**src/rtl/vga_sync_receiver.sv**
```systemverilog
// vga_sync_receiver
//
// Receive-side VGA timing recovery and pixel capture. Samples hsync, vsync
// and RGB on pixel strobes, rebuilds the column/line position, checks every
// line and frame period against the configured mode, and declares lock after
// LOCK_FRAMES consecutive good frames. While locked, each active-area strobe
// produces one registered pixel with its coordinates.
//
// Ports:
//   clk          system clock
//   reset        synchronous, active-high reset
//   pix_en       pixel strobe; nothing advances on cycles where it is low
//   hsync        horizontal sync, active low
//   vsync        vertical sync, active low
//   RGB          8-bit pixel colour
//   pixel_valid  one-cycle pulse, captured pixel valid
//   pixel_data   captured colour (held until the next valid pixel)
//   col          column of pixel_data, 0..H_ACTIVE-1
//   row          row of pixel_data, 0..V_ACTIVE-1
//   frame_start  one-cycle pulse one cycle after a sampled vsync rise
//   locked       timing lock status
//   timing_err   one-cycle pulse on a line/frame period mismatch while locked

module vga_sync_receiver #(
  parameter int H_ACTIVE    = 640,
  parameter int H_BACK      = 48,
  parameter int H_TOTAL     = 800,
  parameter int V_ACTIVE    = 480,
  parameter int V_BACK      = 33,
  parameter int V_TOTAL     = 525,
  parameter int LOCK_FRAMES = 2
) (
  input  logic       clk,
  input  logic       reset,
  input  logic       pix_en,
  input  logic       hsync,
  input  logic       vsync,
  input  logic [7:0] RGB,
  output logic       pixel_valid,
  output logic [7:0] pixel_data,
  output logic [9:0] col,
  output logic [9:0] row,
  output logic       frame_start,
  output logic       locked,
  output logic       timing_err
);

  typedef enum logic [1:0] {SEARCH, ALIGN, LOCKED} state_t;

  localparam logic [9:0] H_LAST    = 10'(H_TOTAL - 1);
  localparam logic [9:0] H_START   = 10'(H_BACK);
  localparam logic [9:0] H_END     = 10'(H_BACK + H_ACTIVE);
  localparam logic [9:0] V_LINES   = 10'(V_TOTAL);
  // lines counts from 1 on the first line of a frame, so the active window
  // is offset by one from V_BACK.
  localparam logic [9:0] V_START   = 10'(V_BACK + 1);
  localparam logic [9:0] V_END     = 10'(V_BACK + V_ACTIVE + 1);
  localparam logic [9:0] CNT_MAX   = 10'h3FF;
  localparam logic [2:0] LOCK_N    = 3'(LOCK_FRAMES);

  state_t     state;
  logic       hs_d;
  logic       vs_d;
  logic [9:0] h_cnt;
  logic [9:0] lines;
  logic       lines_ok;
  logic [2:0] good_cnt;

  logic       hs_rise;
  logic       vs_rise;
  logic       line_bad;
  logic       frame_good;
  logic [9:0] h_next;
  logic [9:0] lines_next;
  logic       active;

  // Edge detection, next counter values and the period checks. The position
  // of the pixel sampled on a strobe is the post-update counter value, so the
  // strobe carrying the hsync rise is column position 0. The frame check
  // looks at the pre-update line count, and a line closing on the same strobe
  // as the vsync rise still belongs to the frame being judged.
  always_comb begin
    hs_rise    = pix_en & ~hs_d & hsync;
    vs_rise    = pix_en & ~vs_d & vsync;
    line_bad   = hs_rise & (h_cnt != H_LAST);
    frame_good = (lines == V_LINES) & lines_ok & ~line_bad;

    h_next = h_cnt;
    if (hs_rise)
      h_next = '0;
    else if (h_cnt != CNT_MAX)
      h_next = h_cnt + 10'd1;

    lines_next = lines;
    if (vs_rise)
      lines_next = hs_rise ? 10'd1 : 10'd0;
    else if (hs_rise && lines != CNT_MAX)
      lines_next = lines + 10'd1;

    active = (h_next >= H_START) && (h_next < H_END) &&
             (lines_next >= V_START) && (lines_next < V_END);
  end

  // Counters, lock FSM and all registered outputs. Pulses clear every cycle
  // and are only re-asserted on strobes. Pixel capture is gated by the state
  // held before this strobe, so a pixel sampled on the strobe that reveals a
  // bad line is still delivered.
  always_ff @(posedge clk) begin
    if (reset) begin
      state       <= SEARCH;
      hs_d        <= 1'b1;
      vs_d        <= 1'b1;
      h_cnt       <= '0;
      lines       <= '0;
      lines_ok    <= 1'b1;
      good_cnt    <= '0;
      pixel_valid <= 1'b0;
      pixel_data  <= '0;
      col         <= '0;
      row         <= '0;
      frame_start <= 1'b0;
      locked      <= 1'b0;
      timing_err  <= 1'b0;
    end else begin
      pixel_valid <= 1'b0;
      frame_start <= 1'b0;
      timing_err  <= 1'b0;
      if (pix_en) begin
        hs_d        <= hsync;
        vs_d        <= vsync;
        h_cnt       <= h_next;
        lines       <= lines_next;
        frame_start <= vs_rise;

        if (vs_rise)
          lines_ok <= 1'b1;
        else if (line_bad)
          lines_ok <= 1'b0;

        if (state == LOCKED && active) begin
          pixel_valid <= 1'b1;
          pixel_data  <= RGB;
          col         <= h_next - H_START;
          row         <= lines_next - V_START;
        end

        case (state)
          SEARCH: begin
            if (vs_rise) begin
              good_cnt <= '0;
              state    <= ALIGN;
            end
          end
          ALIGN: begin
            if (vs_rise) begin
              if (frame_good) begin
                good_cnt <= good_cnt + 3'd1;
                if (good_cnt + 3'd1 == LOCK_N) begin
                  state  <= LOCKED;
                  locked <= 1'b1;
                end
              end else begin
                good_cnt <= '0;
              end
            end
          end
          LOCKED: begin
            if (line_bad || (vs_rise && !frame_good)) begin
              timing_err <= 1'b1;
              locked     <= 1'b0;
              state      <= SEARCH;
            end
          end
          default: begin
            state  <= SEARCH;
            locked <= 1'b0;
          end
        endcase
      end
    end
  end

endmodule
```
**config.mk**
```make
export PLATFORM = ihp-sg13g2
export DESIGN_NAME = vga_sync_receiver
export DESIGN_NICKNAME = d
export VERILOG_FILES = /design/src/rtl/vga_sync_receiver.sv
export SDC_FILE = /design/constraint.sdc
export NUM_CORES = 1
export LEC_CHECK = 0
export BUFFER_PORTS_ARGS = -buffer_cell sg13g2_buf_4
export CORE_ASPECT_RATIO = 0.8
export CORE_UTILIZATION = 50
export DETAILED_ROUTE_END_ITERATION = 12
export GPL_TIMING_DRIVEN = 0
export PLACE_DENSITY = 0.82
export SETUP_SLACK_MARGIN = 0.2
export SLEW_MARGIN = 10
export SYNTH_ARGS = -nofsm -noshare
export SYNTH_HDL_FRONTEND = slang
export SYNTH_SLANG_ARGS = --single-unit
```
**constraint.sdc**
```tcl
create_clock -name clk -period 4.79 [get_ports clk]
set_input_delay 0 -clock clk [delete_from_list [all_inputs] [get_ports clk]]
set_output_delay 0 -clock clk [all_outputs]
set_load 0.02 [all_outputs]
```
==> summary.md, run 1 <==
| Metric | Value |
|---|---|
| Initial Util | `between 50% and 60%` |
| Drt drc | `0` |
| Total power | `~1100 µW` |
| Startpoint types | `flop` |
| 1st-iter DRT viols | `roughly 190` |
| Post-CTS setup buffers | `0` |
| CTS Buf Count | `17` |
| Die area | `0.0215 mm²` |
| Max-fanout violation count | `1` |
| Largest net degree at the start of global routing | `17` |
| Port Buffers | `43` |
| Vias per cell | `~5.7` |
| Crit-path cells | `nand3b_1 -> buf_4 -> buf_1 -> o21ai_1 -> nand4_1 -> a221oi_1 -> o21ai_1 -> buf_4 -> buf_1 -> buf_4 -> buf_1 -> mux2_1` |
| Non-filler instance count after layout | `around 540` |
| DRT Pass-1 Iters | `4` |
| Final setup vio count | `0` |
| RSZ-0062 raised after global routing | `false` |
| Required time of the worst setup path | `about 5000 ps` |
| Ranking of synthesized cells by area | `dfrbpq_1 (47%), mux2_1 (9.9%), nor2b_1 (6.7%)` |
| H-tree levels | `4` |
| Layout area overhead | `29.1%` |
| Number of synthesized register bits | `60` |
| PwrDens | `142 mW/mm²` |
| Share of the synthesized area in the top cell type | `47.3%` |
| CTS tree | `built` |
| DRT Metal2 WL | `roughly 6.6 mm` |
| Global-route usage over all layers | `under 10%` |
| Core Region | `~0.012 mm²` |
| Crit path max-delay cell type | `nand4_1` |
| Clk_skew | `around 4.6 ps` |
| Detailed Route WL | `about 13 mm` |
| Critical Setup Path Class | `flop to flop` |
| Final min period | `approximately 2400 ps` |
| Filler cells | `around 580` |
| Number of diodes | `0` |
| Clk sinks | `60` |
| Final core utilization | `between 60% and 70%` |
| Slowest stage delay, CP | `~330 ps` |
| First-pass GRT wire length | `20.5 mm` |
| HPWL Detailed | `between 9 and 10 mm` |
| Global route total overflow | `0` |
| Final hold vios | `0` |
| Routed WL per cell | `~24 µm` |
| Fraction of layout cells with a size suffix above 1 | `approximately 13%` |
| Metal3 wire length | `around 5.7 mm` |
| Vias | `between 3k and 4k` |
| Antenna viol nets, final | `0` |
| Area after DPL | `0.00739 mm²` |
| P_leak | `between 0.2 and 0.3 µW` |
| Worst-Skew Late Latency | `approximately 330 ps` |
| Slew Limit Fails | `0` |
| Period utilization | `just over 50%` |
| Synth warn | `1` |
| Clock Tree Buf Depth | `2` |
| Post-synthesis sequential area ratio | `approximately 47%` |
| Synthesized area per cell | `16.3 µm²` |
| Post-synth top flop | `dfrbpq_1` |
| IO Count | `45` |
| Syn Inst Count | `381` |
| NumNets Final | `roughly 550` |
| Root buffer cell | `buf_4` |
| Die Height | `around 130 µm` |
| Initial antenna violation count | `0` |
| Tightest Hold Check Type | `primary input to flop` |
| Placed Cells incl. Taps | `501` |
| Vias in the first global route | `about 3.2k` |
| CTS resizes | `0` |
| Critical path arrival | `2650 ps` |
| Critical Path Sink Type | `flop` |
| Netlist cell types | `30` |
| Sum Neg Setup Slack | `0 ps` |
| Peak supply drop | `around 0.0023 V` |
| Cell taking the most area after synthesis | `dfrbpq_1` |
| FP Rows | `25` |
| Placer Congestion | `between 0.4 and 0.5` |
| Failing checks | `max-fanout violations` |
| Tapcell Cnt | `0` |
| Max-cap violations | `0` |
| Clk slew on worst S/H paths | `30 ps` |
| Fin area | `0.00802 mm²` |
| Die width | `between 150 and 200 µm` |
| Metal4 wire length | `about 310 µm` |
| Max transition margin | `~81%` |
| Highest clock rate | `around 0.4 GHz` |
| Mapped Area | `about 0.0062 mm²` |
| Outcome | `finished with violations` |
| Tightest Pin Transition | `between 400 and 500 ps` |
| Critical path fanouts, max | `8` |
==> state kept, by name, indices dropped and copies added, names as in the netlist, 2 cells and up <==
register / count
state: 2
col: 10
pixel_data: 8
h_cnt: 10
row: 10
lines: 10
good_cnt: 3
==> worst paths after layout <==
path | from | end | slack, ps | cells after the start
worst min-delay path | vsync | vs_d | 270 | 4
worst max register to register | hs_d | pixel_data[7] | 2350 | 12
worst min register to register | row[9] | row[9] | 300 | 1
worst max-delay path | hs_d | pixel_data[7] | 2350 | 12
==> what timing repair did <==
| item | 4_1_cts | 5_1_grt |
|---|---|---|
| hold buffers | 13 | 0 |
| hold endpoints to repair | 12 | 0 |
| setup endpoints to repair | 0 | 0 |
==> synth_stat cells (7+ instances only) <==
library cell / count
mux2_1: 34
nand4_1: 8
a21o_1: 7
nand3_1: 10
nor2_1: 31
o21ai_1: 13
nand2_1: 18
nor2b_1: 46
buf_1: 17
a21oi_1: 36
nor3_1: 17
dfrbpq_1: 60
inv_1: 18
and2_1: 7
==> logic make-up (layout without fill, tap and decap cells) <==
family | count (synthesis) | after routing | synth area share (%)
buf+inv | 41 | 136 | 4.70
mux | 34 | 34 | 9.94
other cells | 1 | 60 | 0.117
flops | 60 | 60 | 47.3
compound gates | 63 | 63 | 10.2
xor+xnor | 10 | 10 | 2.34
simple gates | 172 | 172 | 25.4
==> worst max-delay path, delay by kind of cell, from the launching register on <==
| kind | cells | cell delay, ps |
|---|---|---|
| buffers and inverters | 6 | 860 |
| AO/OA/AOI/OAI | 3 | 600 |
| AND/OR/NAND/NOR | 2 | 450 |
| flip-flops | 1 | 200 |
| multiplexers | 1 | 190 |
==> layout by cell type (no fill, tap or decap) <==
cell           count
tiehi             60
a21o_1             7
or2_1              5
nand2_1           18
nor2b_1           46
or4_1              2
xor2_1             5
buf_1             35
buf_2              3
a22oi_1            1
nor4_1             6
nand3b_1           4
nand2b_1           6
nor3_2             1
nor3_1            17
buf_8             16
a21oi_1           36
nand4_1            8
a221oi_1           6
and3_1             5
dlygate4sd3_1     13
nand3_1           10
o21ai_1           13
and4_1             4
or3_1              2
buf_4             47
xnor2_1            5
dfrbpq_1          60
mux2_1            34
nor2_1            31
and2_1             7
inv_1             22
==> where the power goes <==
group	internal, µW	switching, µW
combinational	22.1	29.9
sequential	680	2.40
clock	254	148
==> stage by stage <==
stage	worst slack, ps	hold slack, ps
after global routing	2090	258
after detailed placement	2390	225
after global placement	3000	215
after CTS	2370	262
after floorplan	3220	131
final	2350	271
==> area by class of cell <==
type / count / area (µm²) / area share [%]
clock buffer: 17 / 392 / 4.89
sequential: 60 / 2940 / 36.7
multi-input combinational: 279 / 2970 / 37.0
buffer: 23 / 194 / 2.42
timing repair buffer: 74 / 967 / 12.1
tie: 60 / 435 / 5.43
clock inverter: 4 / 21.8 / 0.272
inverter: 18 / 98.0 / 1.22
==> metal layers <==
layer	track usage [%]	vias up	part of all wire [%]
Metal5	0	-	0.10
Metal4	0	4	2.5
Metal3	13.5	64	45
Metal2	21.2	1373	52
Metal1	-	1611	-
No activity file was read; power rests on OpenSTA's default activity.
==> inputs of run 2 (changes only) <==
- clock period: 4.79 -> 2.3 ns (I/O delays scaled with it)
==> run 2 against run 1 <==
  * The flow still finishes with violations (max-fanout violations)
  * Wire length grew 2.2%
  * Critical path depth is the same
  * Clock power grew 110%
  * Via count grew 1.6%
  * Critical path type unchanged
  * Largest power group unchanged
==> summary.md, run 2 (synthesized netlist as in run 1, its figures left out) <==
| Metric | Value |
|---|---|
| Worst Hold End | `vs_d` |
| Global-route usage over all layers | `under 10%` |
| Final hold vios | `0` |
| Antenna viol nets, final | `0` |
| Placed Cells incl. Taps | `~500` |
| Final setup vio count | `0` |
| Cell family with most CP delay | `buffers and inverters` |
| Detailed Route WL | `~13 mm` |
| Tightest Hold Check Type | `primary input to flop` |
| Root buffer cell | `buf_4` |
| Core Region | `about 0.012 mm²` |
| Final core utilization | `between 60% and 70%` |
| Initial Util | `a little over half` |
| Worst-case reg-to-reg path depth | `12` |
| Global route total overflow | `0` |
| Tapcell Cnt | `0` |
| DRT Pass-1 Iters | `4` |
| DRT Metal2 WL | `6.72 mm` |
| Total power | `around 2400 µW` |
| FP Rows | `25` |
| Critical path fanouts, max | `8` |
| Crit-path cells | `buf_1 -> buf_1 -> nand4_1 -> nor2_1 -> o21ai_1 -> and4_1 -> o21ai_1 -> buf_4 -> buf_4 -> buf_4 -> buf_2 -> mux2_1` |
| Outcome | `finished with violations` |
| Crit path max-delay cell type | `mux2_1` |
| Slowest stage delay, CP | `about 200 ps` |
| Filler cells | `578` |
| Clk_skew | `slightly below 6 ps` |
| Final min period | `~2000 ps` |
| Metal3 wire length | `between 5 and 6 mm` |
| Port Buffers | `between 40 and 50` |
| Peak supply drop | `about 0.0047 V` |
| CP most frequent cell | `buf_4` |
| 1st-iter DRT viols | `around 270` |
| R2R Path End | `pixel_data[7]` |
| NumNets Final | `555` |
| WP buf/inv | `6` |
| PwrDens | `just under 300 mW/mm²` |
| Tightest Pin Transition | `between 400 and 500 ps` |
| FF-to-FF Start | `lines[6]` |
| Startpoint types | `flop` |
| R2r setup slk | `~310 ps` |
| Clk slew on worst S/H paths | `30 ps` |
| Largest net degree at the start of global routing | `17` |
| Critical Setup Path Class | `flop to flop` |
| Worst hold stages | `4` |
| IO Count | `between 40 and 50` |
| Critical path arrival | `2200 ps` |
| Fraction of layout cells with a size suffix above 1 | `between 10% and 20%` |
| Failing checks | `max-fanout violations` |
| RSZ-0062 raised after global routing | `false` |
| Die width | `around 160 µm` |
| Period utilization | `between 80% and 90%` |
| CTS Buf Count | `17` |
| Max-cap violations | `0` |
| Highest clock rate | `0.502 GHz` |
| H-tree levels | `4` |
| Max-fanout violation count | `1` |
| Layout area overhead | `30.5%` |
| Vias in the first global route | `3192` |
| Clk sinks | `60` |
| Min-delay src | `vsync` |
| Die Height | `135 µm` |
| Max transition margin | `slightly above 80%` |
| Placer Congestion | `0.499` |
| Worst-Skew Late Latency | `about 330 ps` |
| Most common cell after layout, fill and taps aside | `tiehi` |
| Metal4 wire length | `between 300 and 400 µm` |
| Required time of the worst setup path | `about 2500 ps` |
| Most frequent cells in the layout | `tiehi (60), dfrbpq_1 (59), buf_4 (48)` |
| Critical Path Sink Type | `flop` |
| Clock Tree Buf Depth | `2` |
| Vias per cell | `5.70` |
| Initial antenna violation count | `0` |
| Vias | `slightly above 3k` |
| Number of diodes | `0` |
| Drt drc | `0` |
| Slew Limit Fails | `0` |
| Non-filler instance count after layout | `between 500 and 600` |
| First-pass GRT wire length | `roughly 21 mm` |
| CTS tree | `built` |
| P_leak | `~0.28 µW` |
| Die area | `roughly 0.021 mm²` |
| Routed WL per cell | `approximately 24 µm` |
| HPWL Detailed | `roughly 9.5 mm` |
-- run 2: cell types whose count changed in the layout (fill, tap and decap cells not counted), sizes merged --
cell	delta
buf	+9
-- run 2: repair_timing --
item                                   4_1_cts  5_1_grt
gates resized for setup                      2        4
setup endpoints to repair                   20        8
hold buffers                                13        0
pin swaps                                    2        6
endpoints found under the hold margin       12        0
setup buffers                                2        7
-- run 2: routing by layer --
layer / up-vias / global-route usage (%) / share of wire (%)
Metal1: 1631 / - / -
Metal2: 1398 / 21.2 / 52
Metal3: 70 / 13.5 / 45
Metal4: 2 / 0 / 2.9
Metal5: - / 0 / 0.054
-- run 2: worst min-delay path, stage by stage --
cell and delay (ps):
dlygate4sd3_1 350, buf_4 90, nand2_1 50, nand3_1 40
-- run 2: layout make-up --
| class | instances | area [µm²] | share of cell area, % |
|---|---|---|---|
| Buffer | 23 | 194 | 2.40 |
| Clock buffer | 17 | 392 | 4.84 |
| Timing Repair Buffer | 83 | 1040 | 12.9 |
| Multi-Input combinational cell | 279 | 2980 | 36.7 |
| Sequential cell | 60 | 2940 | 36.3 |
| Clock inverter | 4 | 21.8 | 0.269 |
| Tie cell | 60 | 435 | 5.37 |
| Inverter | 18 | 98.0 | 1.21 |
-- run 2: through the flow --
stage	TNS (ps)	cell area (µm²)	hold slack [ps]	setup WS, ps
floorplan	0	6640	131	729
global placement	0	7260	215	515
detailed placement	-616	7390	225	-95.2
CTS	0	8040	262	261
global route	0	8100	258	205
finish	0	8100	270	309
-- run 2: worst max path at each step --
stage               endpoint      from  cells after the start  slack (ps)
6_report       pixel_data[7]  lines[6]                     12         310
5_1_grt        pixel_data[7]  lines[1]                     12         200
4_1_cts               row[8]      hs_d                     12         260
3_5_place_dp          row[8]      hs_d                     12        -100
3_3_place_gp          row[7]      hs_d                      9         510
2_1_floorplan         col[9]  lines[1]                     10         730
-- run 2: report_power, final --
part / switching (µW) / internal, µW
Sequential: 4.95 / 1420
Combinational: 62.9 / 46.1
Clock: 309 / 528
Total: 377 / 1990
==> inputs of run 3 (changes only) <==
- CORE_UTILIZATION: 50 -> 40
- PLACE_DENSITY: 0.82 -> 0.69
==> run 3 against run 2 <==
  * The flow still finishes with violations (max-fanout violations)
  * Via count is 0.39% lower
  * Hold slack worse by 220 ps
  * Global-route usage is 1.6 points lower
  * Setup slack better by 46 ps
  * First-iteration DRC count is 12% lower
  * Critical path depth stayed put
  * Largest power group is now clock
  * Combinational power hardly changed
  * Core utilization is 14 points lower
  * Final area is 3.7% higher
==> summary.md, run 3 (synthesized netlist as in run 1, its figures left out) <==
| Metric | Value |
|---|---|
| Outcome | `finished with violations` |
| Failing checks | `max-fanout violations` |
| Core Region | `about 0.015 mm²` |
| Worst-case reg-to-reg path depth | `12` |
| Crit-path cells | `nand3b_1 -> buf_4 -> buf_1 -> or3_1 -> mux2_1 -> and4_1 -> o21ai_1 -> buf_4 -> buf_2 -> buf_4 -> buf_4 -> mux2_1` |
| NumNets Final | `between 500 and 600` |
| H-tree levels | `4` |
| R2r setup slk | `~350 ps` |
| Critical Path Sink Type | `flop` |
| CTS Buf Count | `17` |
| Metal3 wire length | `about 5.6 mm` |
| Metal4 wire length | `about 650 µm` |
| Clock Tree Buf Depth | `2` |
| CTS tree | `built` |
| Most frequent cells in the layout | `tiehi (60), dfrbpq_1 (59), buf_4 (47)` |
| Final setup vio count | `0` |
| Vias in the first global route | `between 3k and 4k` |
| R2R Path End | `col[0]` |
| Cell family with most CP delay | `buffers and inverters` |
| Critical path fanouts, max | `8` |
| Vias per cell | `~5.8` |
| Hold Slack | `about 54 ps` |
| Global route total overflow | `0` |
| FF-to-FF Start | `hs_d` |
| HPWL Detailed | `between 9 and 10 mm` |
| Vias | `between 3k and 4k` |
| Critical path arrival | `between 2000 and 2500 ps` |
| CP most frequent cell | `buf_4` |
| Global-route usage over all layers | `between 6 and 7%` |
| Port Buffers | `43` |
| P_leak | `0.485 µW` |
| Required time of the worst setup path | `2470 ps` |
| Initial Util | `40.8%` |
| Worst hold stages | `5` |
| Placer Congestion | `between 0.4 and 0.5` |
| Die width | `roughly 170 µm` |
| PnR worst setup slack | `between 300 and 400 ps` |
| Layout area overhead | `35.3%` |
| Max-fanout violation count | `1` |
| Tightest Pin Transition | `between 500 and 600 ps` |
| Largest net degree at the start of global routing | `17` |
| P_sw | `460 µW` |
| PwrDens | `between 300 and 400 mW/mm²` |
| First-pass GRT wire length | `~20 mm` |
| Highest clock rate | `slightly above 0.5 GHz` |
| Crit path max-delay cell type | `or3_1` |
| Combinational power share | `between 3 and 4%` |
| DRT Pass-1 Iters | `4` |
| Tightest Hold Check Type | `primary input to flop` |
| Most common cell after layout, fill and taps aside | `tiehi` |
| Worst-Skew Late Latency | `~290 ps` |
| Startpoint types | `flop` |
| Clk slew on worst S/H paths | `about 30 ps` |
| IO Count | `45` |
| Final min period | `1950 ps` |
| Slew Limit Fails | `0` |
| Min-delay src | `pix_en` |
| Detailed Route WL | `12.3 mm` |
| Root buffer cell | `buf_8` |
| Antenna viol nets, final | `0` |
| Pre-CTS setup slack | `-106 ps` |
| 1st-iter DRT viols | `240` |
| Routed WL per cell | `23.0 µm` |
| RSZ-0062 raised after global routing | `false` |
| Clock power share | `between 40% and 50%` |
| Period utilization | `between 80% and 90%` |
| Slowest stage delay, CP | `about 200 ps` |
| Clk_skew | `12.1 ps` |
| Flop pwr share | `around 48%` |
| FP Rows | `29` |
| Filler cells | `roughly 820` |
| Cell-internal power | `between 2000 and 3000 µW` |
| Critical Setup Path Class | `flop to flop` |
| Max-cap violations | `0` |
| Max transition margin | `about four fifths` |
| Die area | `0.0255 mm²` |
| Peak supply drop | `about 0.0051 V` |
| Multi-input combinational cell area | `just under 0.003 mm²` |
| Worst Hold End | `h_cnt[0]` |
| Drt drc | `0` |
| Fraction of layout cells with a size suffix above 1 | `between 10% and 20%` |
| Tapcell Cnt | `0` |
| DRT Metal2 WL | `slightly above 6 mm` |
| Number of diodes | `0` |
| Switching share of power | `between 10% and 20%` |
| FF+latch area | `0.00294 mm²` |
| WP buf/inv | `6` |
| Clk sinks | `60` |
| Final hold vios | `0` |
| Die Height | `146 µm` |
| Initial antenna violation count | `0` |
==> run 3: timing repair <==
item,in CTS,in global routing
hold buffers,12,0
gates resized for setup,2,4
setup buffers,1,2
cloned,0,0
setup endpoints to repair,15,8
hold endpoints to repair,11,0
pin swaps,1,2
==> run 3: layout make-up <==
class | count | share of cell area (%)
multi-input cells | 279 | 35.4
inverters | 18 | 1.17
flip-flops and latches | 60 | 35.0
clock buffers | 17 | 8.92
plain buffers | 23 | 2.31
tie cells | 60 | 5.18
repair buffers | 76 | 11.7
clock inverters | 4 | 0.259
==> run 3: worst max path at each step <==
stage	startpoint	end	slack [ps]	cells after the start
final	hs_d	col[0]	350	12
after global routing	lines[1]	row[8]	220	12
after CTS	hs_d	row[8]	210	12
after detailed placement	hs_d	row[8]	-110	12
after global placement	hs_d	row[7]	470	9
after floorplan	lines[1]	col[9]	730	10
==> run 3: routing by layer <==
metal   GRT usage, %  vias up  share of wire [%]
Metal5             0        -               0.28
Metal4             0        2                5.3
Metal2          17.0     1379                 49
Metal3          11.0       96                 45
Metal1             -     1612                  -
==> run 3: power groups by stage <==
stage / Combinational, µW / Sequential [µW] / Clock [µW]
6_report: 106 / 1420 / 1440
4_1_cts: 105 / 1420 / 1460
3_5_place_dp: 90.7 / 1430 / 0
3_3_place_gp: 84.5 / 1430 / 0
2_1_floorplan: 55.3 / 1430 / 0
5_1_grt: 119 / 1420 / 1500
==> run 3: tightest hold or removal path, delay by kind of cell <==
| kind | cells | cell delay (ps) |
|---|---|---|
| buffers and inverters | 2 | 190 |
| AND/OR/NAND/NOR | 2 | 80 |
| AO/OA/AOI/OAI | 1 | 40 |
==> run 3: per-stage QoR <==
| step | setup TNS [ps] | instances | total power [µW] | util [%] | area [µm²] |
|---|---|---|---|---|---|
| final | 0 | 537 | 2970 | 55.2 | 8400 |
| after global routing | 0 | 537 | 3050 | 55.2 | 8400 |
| after CTS | 0 | 535 | 2990 | 55.0 | 8370 |
| after detailed placement | -696 | 501 | 1530 | 48.6 | 7390 |
| after global placement | 0 | 483 | 1520 | 47.8 | 7260 |
| after floorplan | 0 | 440 | 1490 | - | 6640 |
